**config.mk**
```make
export PLATFORM = ihp-sg13g2
export DESIGN_NAME = fifo_uart_tx
export DESIGN_NICKNAME = d
export VERILOG_FILES = /design/src/rtl/fifo_uart_tx.sv
export SDC_FILE = /design/constraint.sdc
export NUM_CORES = 1
export LEC_CHECK = 0
export BUFFER_PORTS_ARGS = -buffer_cell sg13g2_buf_2
export CORE_ASPECT_RATIO = 0.9
export CORE_MARGIN = 17
export CORE_UTILIZATION = 45
export DETAILED_ROUTE_END_ITERATION = 8
export GPL_TIMING_DRIVEN = 0
export SLEW_MARGIN = 20
export SYNTH_ARGS = -nofsm -noshare
export SYNTH_HDL_FRONTEND = slang
export SYNTH_SLANG_ARGS = --single-unit
```
**constraint.sdc**
```tcl
create_clock -name iClk -period 3.33 [get_ports iClk]
set_input_delay 0.1665 -clock iClk [delete_from_list [all_inputs] [get_ports iClk]]
set_output_delay 0.1665 -clock iClk [all_outputs]
set_load 0.005 [all_outputs]
```
**src/rtl/fifo_uart_tx.sv**
```systemverilog
// fifo_uart_tx
// Drains bytes from a synchronous FIFO read port and sends each one as an
// 8N1 or 8N2 UART frame. Each frame fetches exactly one byte from the FIFO.
//
// Parameters
//   pClkDiv    clock cycles per UART bit (>= 2)
//   pStopBits  stop bits per frame (1 or 2)
// Ports
//   iClk        system clock, rising edge
//   iRst        synchronous active-high reset
//   iEn         allows new bytes to be fetched from the FIFO
//   iFifoEmpty  FIFO empty flag
//   iFifoData   FIFO read data, valid the cycle after oFifoRdEn
//   oFifoRdEn   single-cycle FIFO read strobe, one per frame
//   oTx         UART line, idles high
//   oBusy       high from the fetch cycle through the last stop-bit cycle
//   oByteDone   one-cycle pulse in the final stop-bit cycle
module fifo_uart_tx #(
    parameter int unsigned pClkDiv   = 104,
    parameter int unsigned pStopBits = 1
) (
    input  logic       iClk,
    input  logic       iRst,
    input  logic       iEn,
    input  logic       iFifoEmpty,
    input  logic [7:0] iFifoData,
    output logic       oFifoRdEn,
    output logic       oTx,
    output logic       oBusy,
    output logic       oByteDone
);

    localparam int unsigned    CW          = $clog2(pClkDiv);
    localparam logic [CW-1:0]  BAUD_RELOAD = CW'(pClkDiv - 1);
    localparam logic [2:0]     LAST_STOP   = 3'(pStopBits - 1);

    typedef enum logic [2:0] {
        S_IDLE,
        S_FETCH,
        S_LOAD,
        S_START,
        S_DATA,
        S_STOP
    } state_t;

    state_t        state_reg, state_next;
    logic [CW-1:0] baud_reg,  baud_next;
    logic [2:0]    bit_reg,   bit_next;     // data bit index, reused as stop-bit index
    logic [7:0]    shift_reg, shift_next;
    logic          tx_reg,    tx_next;
    logic          rd_en_reg, rd_en_next;
    logic          busy_reg,  busy_next;
    logic          done_reg,  done_next;

    always_ff @(posedge iClk) begin
        if (iRst) begin
            state_reg <= S_IDLE;
            baud_reg  <= '0;
            bit_reg   <= '0;
            shift_reg <= '0;
            tx_reg    <= 1'b1;
            rd_en_reg <= 1'b0;
            busy_reg  <= 1'b0;
            done_reg  <= 1'b0;
        end else begin
            state_reg <= state_next;
            baud_reg  <= baud_next;
            bit_reg   <= bit_next;
            shift_reg <= shift_next;
            tx_reg    <= tx_next;
            rd_en_reg <= rd_en_next;
            busy_reg  <= busy_next;
            done_reg  <= done_next;
        end
    end

    // The line level for the next cycle is computed on the transition into
    // each bit, so oTx is a flop that only changes on bit boundaries.
    always_comb begin
        state_next = state_reg;
        baud_next  = baud_reg;
        bit_next   = bit_reg;
        shift_next = shift_reg;
        tx_next    = tx_reg;

        unique case (state_reg)
            S_IDLE: begin
                tx_next = 1'b1;
                if (iEn && !iFifoEmpty) begin
                    state_next = S_FETCH;
                end
            end
            S_FETCH: begin
                state_next = S_LOAD;
            end
            S_LOAD: begin
                shift_next = iFifoData;
                baud_next  = BAUD_RELOAD;
                tx_next    = 1'b0;
                state_next = S_START;
            end
            S_START: begin
                if (baud_reg == '0) begin
                    baud_next  = BAUD_RELOAD;
                    bit_next   = '0;
                    tx_next    = shift_reg[0];
                    shift_next = {1'b0, shift_reg[7:1]};
                    state_next = S_DATA;
                end else begin
                    baud_next = baud_reg - 1'b1;
                end
            end
            S_DATA: begin
                if (baud_reg == '0) begin
                    baud_next = BAUD_RELOAD;
                    if (bit_reg == 3'd7) begin
                        bit_next   = '0;
                        tx_next    = 1'b1;
                        state_next = S_STOP;
                    end else begin
                        bit_next   = bit_reg + 3'd1;
                        tx_next    = shift_reg[0];
                        shift_next = {1'b0, shift_reg[7:1]};
                    end
                end else begin
                    baud_next = baud_reg - 1'b1;
                end
            end
            S_STOP: begin
                if (baud_reg == '0) begin
                    if (bit_reg == LAST_STOP) begin
                        bit_next   = '0;
                        state_next = S_IDLE;
                    end else begin
                        bit_next  = bit_reg + 3'd1;
                        baud_next = BAUD_RELOAD;
                    end
                end else begin
                    baud_next = baud_reg - 1'b1;
                end
            end
            default: begin
                state_next = S_IDLE;
            end
        endcase
    end

    // Registered strobes are decoded from the upcoming state so they line up
    // with the cycle in which that state is current.
    always_comb begin
        rd_en_next = (state_next == S_FETCH);
        busy_next  = (state_next != S_IDLE);
        done_next  = (state_next == S_STOP) && (baud_next == '0) &&
                     (bit_next == LAST_STOP);
    end

    assign oFifoRdEn = rd_en_reg;
    assign oTx       = tx_reg;
    assign oBusy     = busy_reg;
    assign oByteDone = done_reg;

endmodule

```
* After elaboration in Yosys (flattened, before gate mapping)
Cells that the tools add are included.
** Word-level totals
- Bits in registers :: 25
- Word-level logic and storage cells :: 61
** Operators by class
- $add $sub $neg :: 2
- Equal/unequal tests :: 11
- Multiplexer cells :: 25
- Reduce and logical (&&, ||, !) cells :: 15
** Operators with widths (number)
- $mux 3 :: 11
- $mux 8 :: 3
- $pmux 8 s3 :: 1
- $mux 7 :: 3
- $pmux 7 s3 :: 1
- $pmux 3 s6 :: 1
- $logic_not 7->1 :: 2
- $eq 3x3->1 const B :: 4
- $logic_not 3->1 :: 3
- $pmux 3 s3 :: 1
- $sub 7x1->7 const B :: 1
- $eq 3x1->1 const B :: 2
- $eq 3x2->1 const B :: 2
- $ne 2x2->1 const B :: 3
- $reduce_bool 3->1 :: 2
- $pmux 1 s4 :: 1
- $reduce_and 4->1 :: 1
- $reduce_bool 4->1 :: 1
- $add 3x1->3 const B :: 1
- $logic_and 1x1->1 :: 3
- $mux 1 :: 3
- $reduce_and 3->1 :: 1
- $reduce_or 2->1 :: 1
- $logic_not 1->1 :: 1

* Logic depth before layout (Yosys ltp)
Gate-level depths: netlist of run 1.
- Depth in word-level cells :: 7
- Mapped depth :: 8

* Worst setup path before layout of run 1
OpenSTA, ideal clock, no wires.
- Path type :: register to register
- Start point :: register baud_reg[0]
- End point :: register done_reg, in the netlist oByteDone
- Library setup time :: 0.137 ns
- Arrival time :: 1.157 ns
- Data required time :: 3.193 ns
- Path slack :: 2.036 ns
- Cell stages (with the launch flop) :: 8
- Buffers on the path :: 1
- Period minus slack after synthesis :: 1.294 ns
- Path through :: dfrbpq_1 -> buf_8 -> nor4_2 -> and3_2 -> a21oi_2 -> a221oi_1 -> nand4_1 -> nor4_2
** On the way
- Cells in the longest elaborated chain, start to end :: 6
- Elaborated cells between the ends (all ways) :: 19
- Those cells by class :: 1 x add/sub; 1 x eq/ne; 12 x mux; 5 x reduce/logical
** Ends and longest elaborated chain
- start: declaration :: RTL line 47 : logic [CW-1:0] baud_reg, baud_next;
- start signal: assignment :: RTL line 67 : baud_reg <= baud_next;
- $sub 7x1->7 (tied with other cells) :: RTL line 110, 126, 139
- $mux 7 (tied with other cells) :: RTL line 103, 114
- $pmux 7 s3 or $pmux 3 s6 (tied branches) :: RTL line 86 : unique case (state_reg)
- $logic_not 7->1 or $eq 3x3->1 (tied branches) :: RTL line 153 : done_next = (state_next == S_STOP) && (baud_next == '0) &&
- $logic_and 1x1->1 :: RTL line 153
- $logic_and 1x1->1 * :: RTL line 153
- end signal: assignment :: RTL line 73 : done_reg <= done_next;
- end: declaration :: RTL line 53 : logic done_reg, done_next;
Every way passes the cells marked *; elsewhere a longest branch is shown, timed or not.
A chain may end at the register's enable or synchronous reset.

* Worst setup path after layout of run 1
- Start point :: register baud_reg[0]
- End point :: register shift_reg[2]
** On the way
- Cells in the longest elaborated chain, start to end :: 3
- Elaborated cells between the ends (all ways) :: 4
- Those cells by class :: 2 x eq/ne; 2 x reduce/logical
** Ends and longest elaborated chain
- $logic_not 7->1 * :: RTL line 103, 114
- $ne 2x2->1 (no line)
- $reduce_and 4->1 (no line) *
- end signal: assignment :: RTL line 69 : shift_reg <= shift_next;
- end: declaration :: RTL line 49 : logic [7:0] shift_reg, shift_next;
Marked as above.

==> flow_summary.json, run 1 <==
{
  "outcome": "finished clean",
  "crit_arrival_ns": 1.83,
  "clock_skew_ns": 0.00812,
  "hold_viol": 0,
  "vias_per_cell": 5.85,
  "io_pins": 16,
  "hold_depth": 2,
  "drv_fanout": 0,
  "synth_compound_area_share_pct": 17.6,
  "rows": 19,
  "start_util_pct": 47.5,
  "dieArea_um2": 12800,
  "ant_nets": 0,
  "clk_path_buf_depth": 2,
  "min_from": "iRst",
  "cp-start-kind": "register",
  "cts_setup_buffers": 0,
  "fp.coreArea_um2": 5960,
  "wl_metal4_um": 111,
  "fmax_mhz": 567,
  "reg2reg_depth": 10,
  "clkTransAtPathRegs_ns": 0.05,
  "synthMuxAreaShare_pct": 5.13,
  "ys_seq_area_share_pct": 43.3,
  "htreeDepth": 2,
  "numCtsBuffers": 5,
  "powerDensity_nw_per_um2": 217,
  "slew_viol_final": 0,
  "critPathMostFrequentCell": "buf_1",
  "layout-drive-gt1-share_pct": 16.7,
  "drc_errors": 0,
  "critPathLaunch": "baud_reg[0]",
  "reg2reg_slack_ns": 1.57,
  "max-cap-violations": 0,
  "synth_simple_gate_area_share_pct": 27.6,
  "critPathKind": "register to register",
  "final-setup-viol-count": 0,
  "crit_path_end_kind": "register",
  "yosysWarnings": 1,
  "cp_slowest_stage_delay_ns": 0.30,
  "crit_fanout": 8,
  "drt_wl_total_um": 4880,
  "overflow": 0,
  "grtUsageTotal_pct": 5.48,
  "ys_ff_latch": 25,
  "hold_buffers": 0,
  "yosysTopAreaCell": "dfrbpq_1",
  "regToRegStartpoint": "baud_reg[0]",
  "clk_latency_ns": 0.20,
  "dp_slack_ns": 1.65,
  "die_w_um": 118,
  "grt_max_degree": 9,
  "leakagePower_uw": 0.178,
  "antenna_found_initial": 0,
  "ctsRootBufferMaster": "buf_4",
  "setup_slack_ns": 1.57,
  "crit_slowest_cell": "nor4_2",
  "holdWs_ns": 0.0986,
  "yosys.area_share.xor_xnor_pct": 0,
  "holdCritPathClass": "primary input to register",
  "dp_hpwl_um": 3870,
  "cts_tree": "built",
  "gp_congestion": 0.436,
  "wl_metal3_um": 2180,
  "dr.first_iter.drc_count": 115,
  "largest_reg_flops": 8,
  "synth_area_um2": 2830,
  "slew-limit-headroom_pct": 86.1,
  "die_h_um": 109,
  "rsz0062_at_grt": "no",
  "grt_pass1_vias": 1395,
  "cts.repair.resized": 0,
  "nets": 244,
  "reg2reg_to": "shift_reg[2]",
  "path_buf_inv": 4,
  "postSynthCellCount": 181,
  "diodes": 0,
  "avgRoutedWirePerCell_um": 20.9,
  "setup_tns_ns": 0,
  "ys_top_cells_by_area": "dfrbpq_1 43%, mux2_1 5.1%, nor2_1 4.4%",
  "synth_comb_area_leader": "simple AND/OR/NAND/NOR gates",
  "worst_slew_pin_slew_ns": 0.348,
  "via_count": 1364,
  "final.min_clock_period_ns": 1.76,
  "dr.pass1.iters": 4,
  "holdPathEnd": "state_reg[0]",
  "wl_metal2_um": 2590,
  "crit_path_cell_trace": "buf_8 -> buf_1 -> nor4_2 -> nand2_2 -> o21ai_1 -> a22oi_1 -> buf_4 -> buf_1 -> nand2b_1 -> a21oi_1",
  "port_buffers": 14,
  "synth_cell_type_count": 33,
  "worstPathRequired_ns": 3.40,
  "cp_top_family": "simple AND/OR/NAND/NOR gates",
  "tap_cells": 0,
  "cts.sinks": 25,
  "syn2layout_area_growth_pct": 15.3,
  "fin_crit_sh_pct": 53.0,
  "syn_area_per_cell_um2": 15.6,
  "grt_first_pass_wirelength_um": 8090,
  "final_cell_mix": "25 x dfrbpq_1, 25 x tiehi, 17 x nor2_1",
  "netlist.area_leader.share_pct": 43.3,
  "irDropWorstVdd_v": 0.00106
}
## metrics by stage
step           instance area (um^2)  total power (uW)  cells  utilization, %
6_report                       3260               710    233            54.7
5_1_grt                        3260               742    233            54.7
4_1_cts                        3260               713    233            54.7
3_5_place_dp                   3180               589    225            53.2
3_3_place_gp                   3130               583    219            52.5
2_1_floorplan                  3000               554    205               -
## Yosys cell counts
| library cell | n |
|---|---|
| dfrbpq_1 | 25 |
| nor2_1 | 17 |
| nand2_1 | 15 |
| a21oi_1 | 13 |
| o21ai_1 | 13 |
| nand2b_1 | 12 |
| a22oi_1 | 9 |
| mux2_1 | 8 |
| nor3_1 | 8 |
| nand3_1 | 7 |
| inv_1 | 6 |
| a21o_1 | 5 |
| a221oi_1 | 4 |
| nor2b_1 | 4 |
| a21oi_2 | 3 |
| buf_1 | 3 |
| buf_8 | 3 |
| nand3b_1 | 3 |
| and2_1 | 2 |
| buf_2 | 2 |
| buf_4 | 2 |
| nor2b_2 | 2 |
| nor4_1 | 2 |
| nor4_2 | 2 |
| or2_2 | 2 |
| or3_1 | 2 |
| and3_2 | 1 |
| nand2_2 | 1 |
| nand4_1 | 1 |
| or2_1 | 1 |
| or3_2 | 1 |
| or4_2 | 1 |
| tiehi | 1 |
## cell families (layout without fill, tap and decap cells)
kind of cell	after synthesis	after routing
and+or+nand+nor	84	84
AOI/OAI and AO/OA	47	47
DFF	25	25
buffers and inverters	16	44
muxes	8	8
other	1	25
## routing by layer
layer	up-vias	part of all wire [%]	track usage, %
Metal4	0	2.3	0
Metal1	738	-	-
Metal5	-	0	0
Metal2	602	53	13.8
Metal3	24	45	8.75
## where the power goes
part           internal [uW]  switching [uW]
clock network           58.3            66.5
registers                435            10.5
logic                   62.2            77.4
## how the worst max path moves through the flow
stage	end	slack, ns	cells past startpoint
finish	shift_reg[2]	1.57	10
floorplan	oByteDone	2.04	7
global placement	oByteDone	1.83	7
CTS	shift_reg[2]	1.59	10
global route	shift_reg[2]	1.41	10
detailed placement	shift_reg[2]	1.65	10
## final cells by class
class / instances / area, um^2
timing repair buffer: 20 / 171
multi-input combinational: 139 / 1430
buffer: 10 / 140
sequential: 25 / 1220
inverter: 6 / 32.7
fill: 369 / 2700
tie: 25 / 181
clock inverter: 3 / 16.3
clock buffer: 5 / 72.6
Note: power is estimated with default switching activity, not from simulation.
==> inputs of run 2 (changes only) <==
--- a/config.mk
+++ b/config.mk
@@ -11,6 +11,7 @@
 export CORE_UTILIZATION = 45
 export DETAILED_ROUTE_END_ITERATION = 8
 export GPL_TIMING_DRIVEN = 0
+export PLACE_DENSITY = 0.67
 export SLEW_MARGIN = 20
 export SYNTH_ARGS = -nofsm -noshare
 export SYNTH_HDL_FRONTEND = slang
==> constraint.sdc (replaced) <==
create_clock -name iClk -period 1.5 [get_ports iClk]
set_input_delay 0.075 -clock iClk [delete_from_list [all_inputs] [get_ports iClk]]
set_output_delay 0.075 -clock iClk [all_outputs]
set_load 0.005 [all_outputs]
==> flow_summary.json, run 2 (synthesis gave the netlist of run 1 again) <==
{
  "slew-limit-headroom_pct": 91.0,
  "dieArea_um2": 12800,
  "grt_max_degree": 9,
  "crit_arrival_ns": 1.55,
  "nets": 265,
  "clkTransAtPathRegs_ns": 0.05,
  "crit_fanout": 5,
  "drv_fanout": 0,
  "max-cap-violations": 0,
  "setup_tns_ns": -0.00242,
  "power_uw": 1630,
  "cp-start-kind": "register",
  "critPathKind": "register to register",
  "dp_slack_ns": -0.205,
  "holdCritPathClass": "primary input to register",
  "final-setup-viol-count": 2,
  "violations": "setup timing",
  "crit_path_end_kind": "register",
  "reg2reg_to": "oByteDone",
  "vias_per_cell": 6.01,
  "dr.first_iter.drc_count": 138,
  "largest_reg_flops": 8,
  "min_from": "iRst",
  "final_common_cell": "buf_1",
  "grtUsageTotal_pct": 5.80,
  "regToRegStartpoint": "baud_reg[0]",
  "gp_congestion": 0.436,
  "dp_hpwl_um": 3970,
  "final_util_pct": 58.2,
  "leakagePower_uw": 0.171,
  "fin_crit_sh_pct": 100,
  "final_cell_mix": "26 x buf_1, 25 x tiehi, 24 x dfrbpq_1",
  "clk_latency_ns": 0.19,
  "tap_cells": 0,
  "setup_slack_ns": -0.00124,
  "irDropWorstVdd_v": 0.00423,
  "slew_viol_final": 0,
  "die_w_um": 118,
  "rsz0062_at_grt": "yes",
  "layout-drive-gt1-share_pct": 19.3,
  "io_pins": 16,
  "htreeDepth": 2,
  "port_buffers": 14,
  "worst_slew_pin_slew_ns": 0.225,
  "final_cells": 254,
  "via_count": 1526,
  "hold_viol": 0,
  "worstPathRequired_ns": 1.55,
  "powerDensity_nw_per_um2": 468,
  "overflow": 0,
  "drt_wl_total_um": 5500,
  "clk_path_buf_depth": 2,
  "avgRoutedWirePerCell_um": 21.6,
  "cts_tree": "built",
  "ctsRootBufferMaster": "buf_4",
  "diodes": 0,
  "cts.sinks": 25,
  "dp.cells": 225,
  "numCtsBuffers": 5,
  "ant_nets": 0,
  "reg2reg_depth": 7,
  "hold_depth": 2,
  "drc_errors": 0,
  "grt_pass1_vias": 1475,
  "antenna_found_initial": 0,
  "holdPathEnd": "state_reg[0]",
  "rows": 19,
  "final.min_clock_period_ns": 1.50,
  "die_h_um": 109,
  "clock_skew_ns": 0.00523,
  "start_util_pct": 47.5,
  "syn2layout_area_growth_pct": 22.7,
  "outcome": "complete, but fails checks",
  "reg2reg_slack_ns": -0.001,
  "fmax_mhz": 666,
  "dr.pass1.iters": 4,
  "fp.coreArea_um2": 5960,
  "grt_first_pass_wirelength_um": 8700
}
[run 2: metal layers]
layer	vias up	global-route usage [%]	routed length [um]
Metal4	2	0	289
Metal1	780	-	-
Metal5	-	0	13
Metal2	687	14.7	2860
Metal3	57	9.17	2340
[run 2: power by group]
group          internal (uW)  switching, uW
clock network            129            148
registers                966           26.2
logic                    167            191
[run 2: worst max-delay path: stages (launching register included)]
cell	delay (ns)
dfrbpq_2	0.21
buf_16	0.08
nor4_2	0.23
and3_2	0.22
a21oi_2	0.07
a221oi_1	0.22
nand4_1	0.18
nor4_2	0.15
[run 2: final cells by class]
class / count / area [um^2]
repair buffers: 42 / 376
flip-flops and latches: 25 / 1230
tie cells: 25 / 181
inverters: 6 / 32.7
plain buffers: 9 / 116
fillers: 339 / 2490
clock buffers: 5 / 72.6
multi-input cells: 139 / 1450
clock inverters: 3 / 16.3
[run 2: repair_timing]
action                                  in CTS  in global routing
pin swaps                                   10                  9
gates resized for setup                      2                 11
hold buffers                                 0                  0
setup buffers                               12                 10
endpoints found under the setup margin      10                 13
[run 2: how the worst max path moves through the flow]
stage,startpoint,cells after the start,slack (ns),end
3_3_place_gp,baud_reg[0],7,0.003,oByteDone
2_1_floorplan,baud_reg[0],7,0.21,oByteDone
5_1_grt,baud_reg[0],7,-0.09,oByteDone
4_1_cts,baud_reg[0],9,0.004,oByteDone
3_5_place_dp,baud_reg[0],10,-0.21,shift_reg[2]
6_report,baud_reg[0],7,-0.001,oByteDone
[run 2: stage by stage]
| step | area [um^2] | hold WS, ns |
|---|---|---|
| 2_1_floorplan | 3000 | 0.183 |
| 3_3_place_gp | 3130 | 0.206 |
| 3_5_place_dp | 3180 | 0.208 |
| 4_1_cts | 3360 | 0.00482 |
| 5_1_grt | 3470 | 0.000675 |
| 6_report | 3470 | 0.00634 |
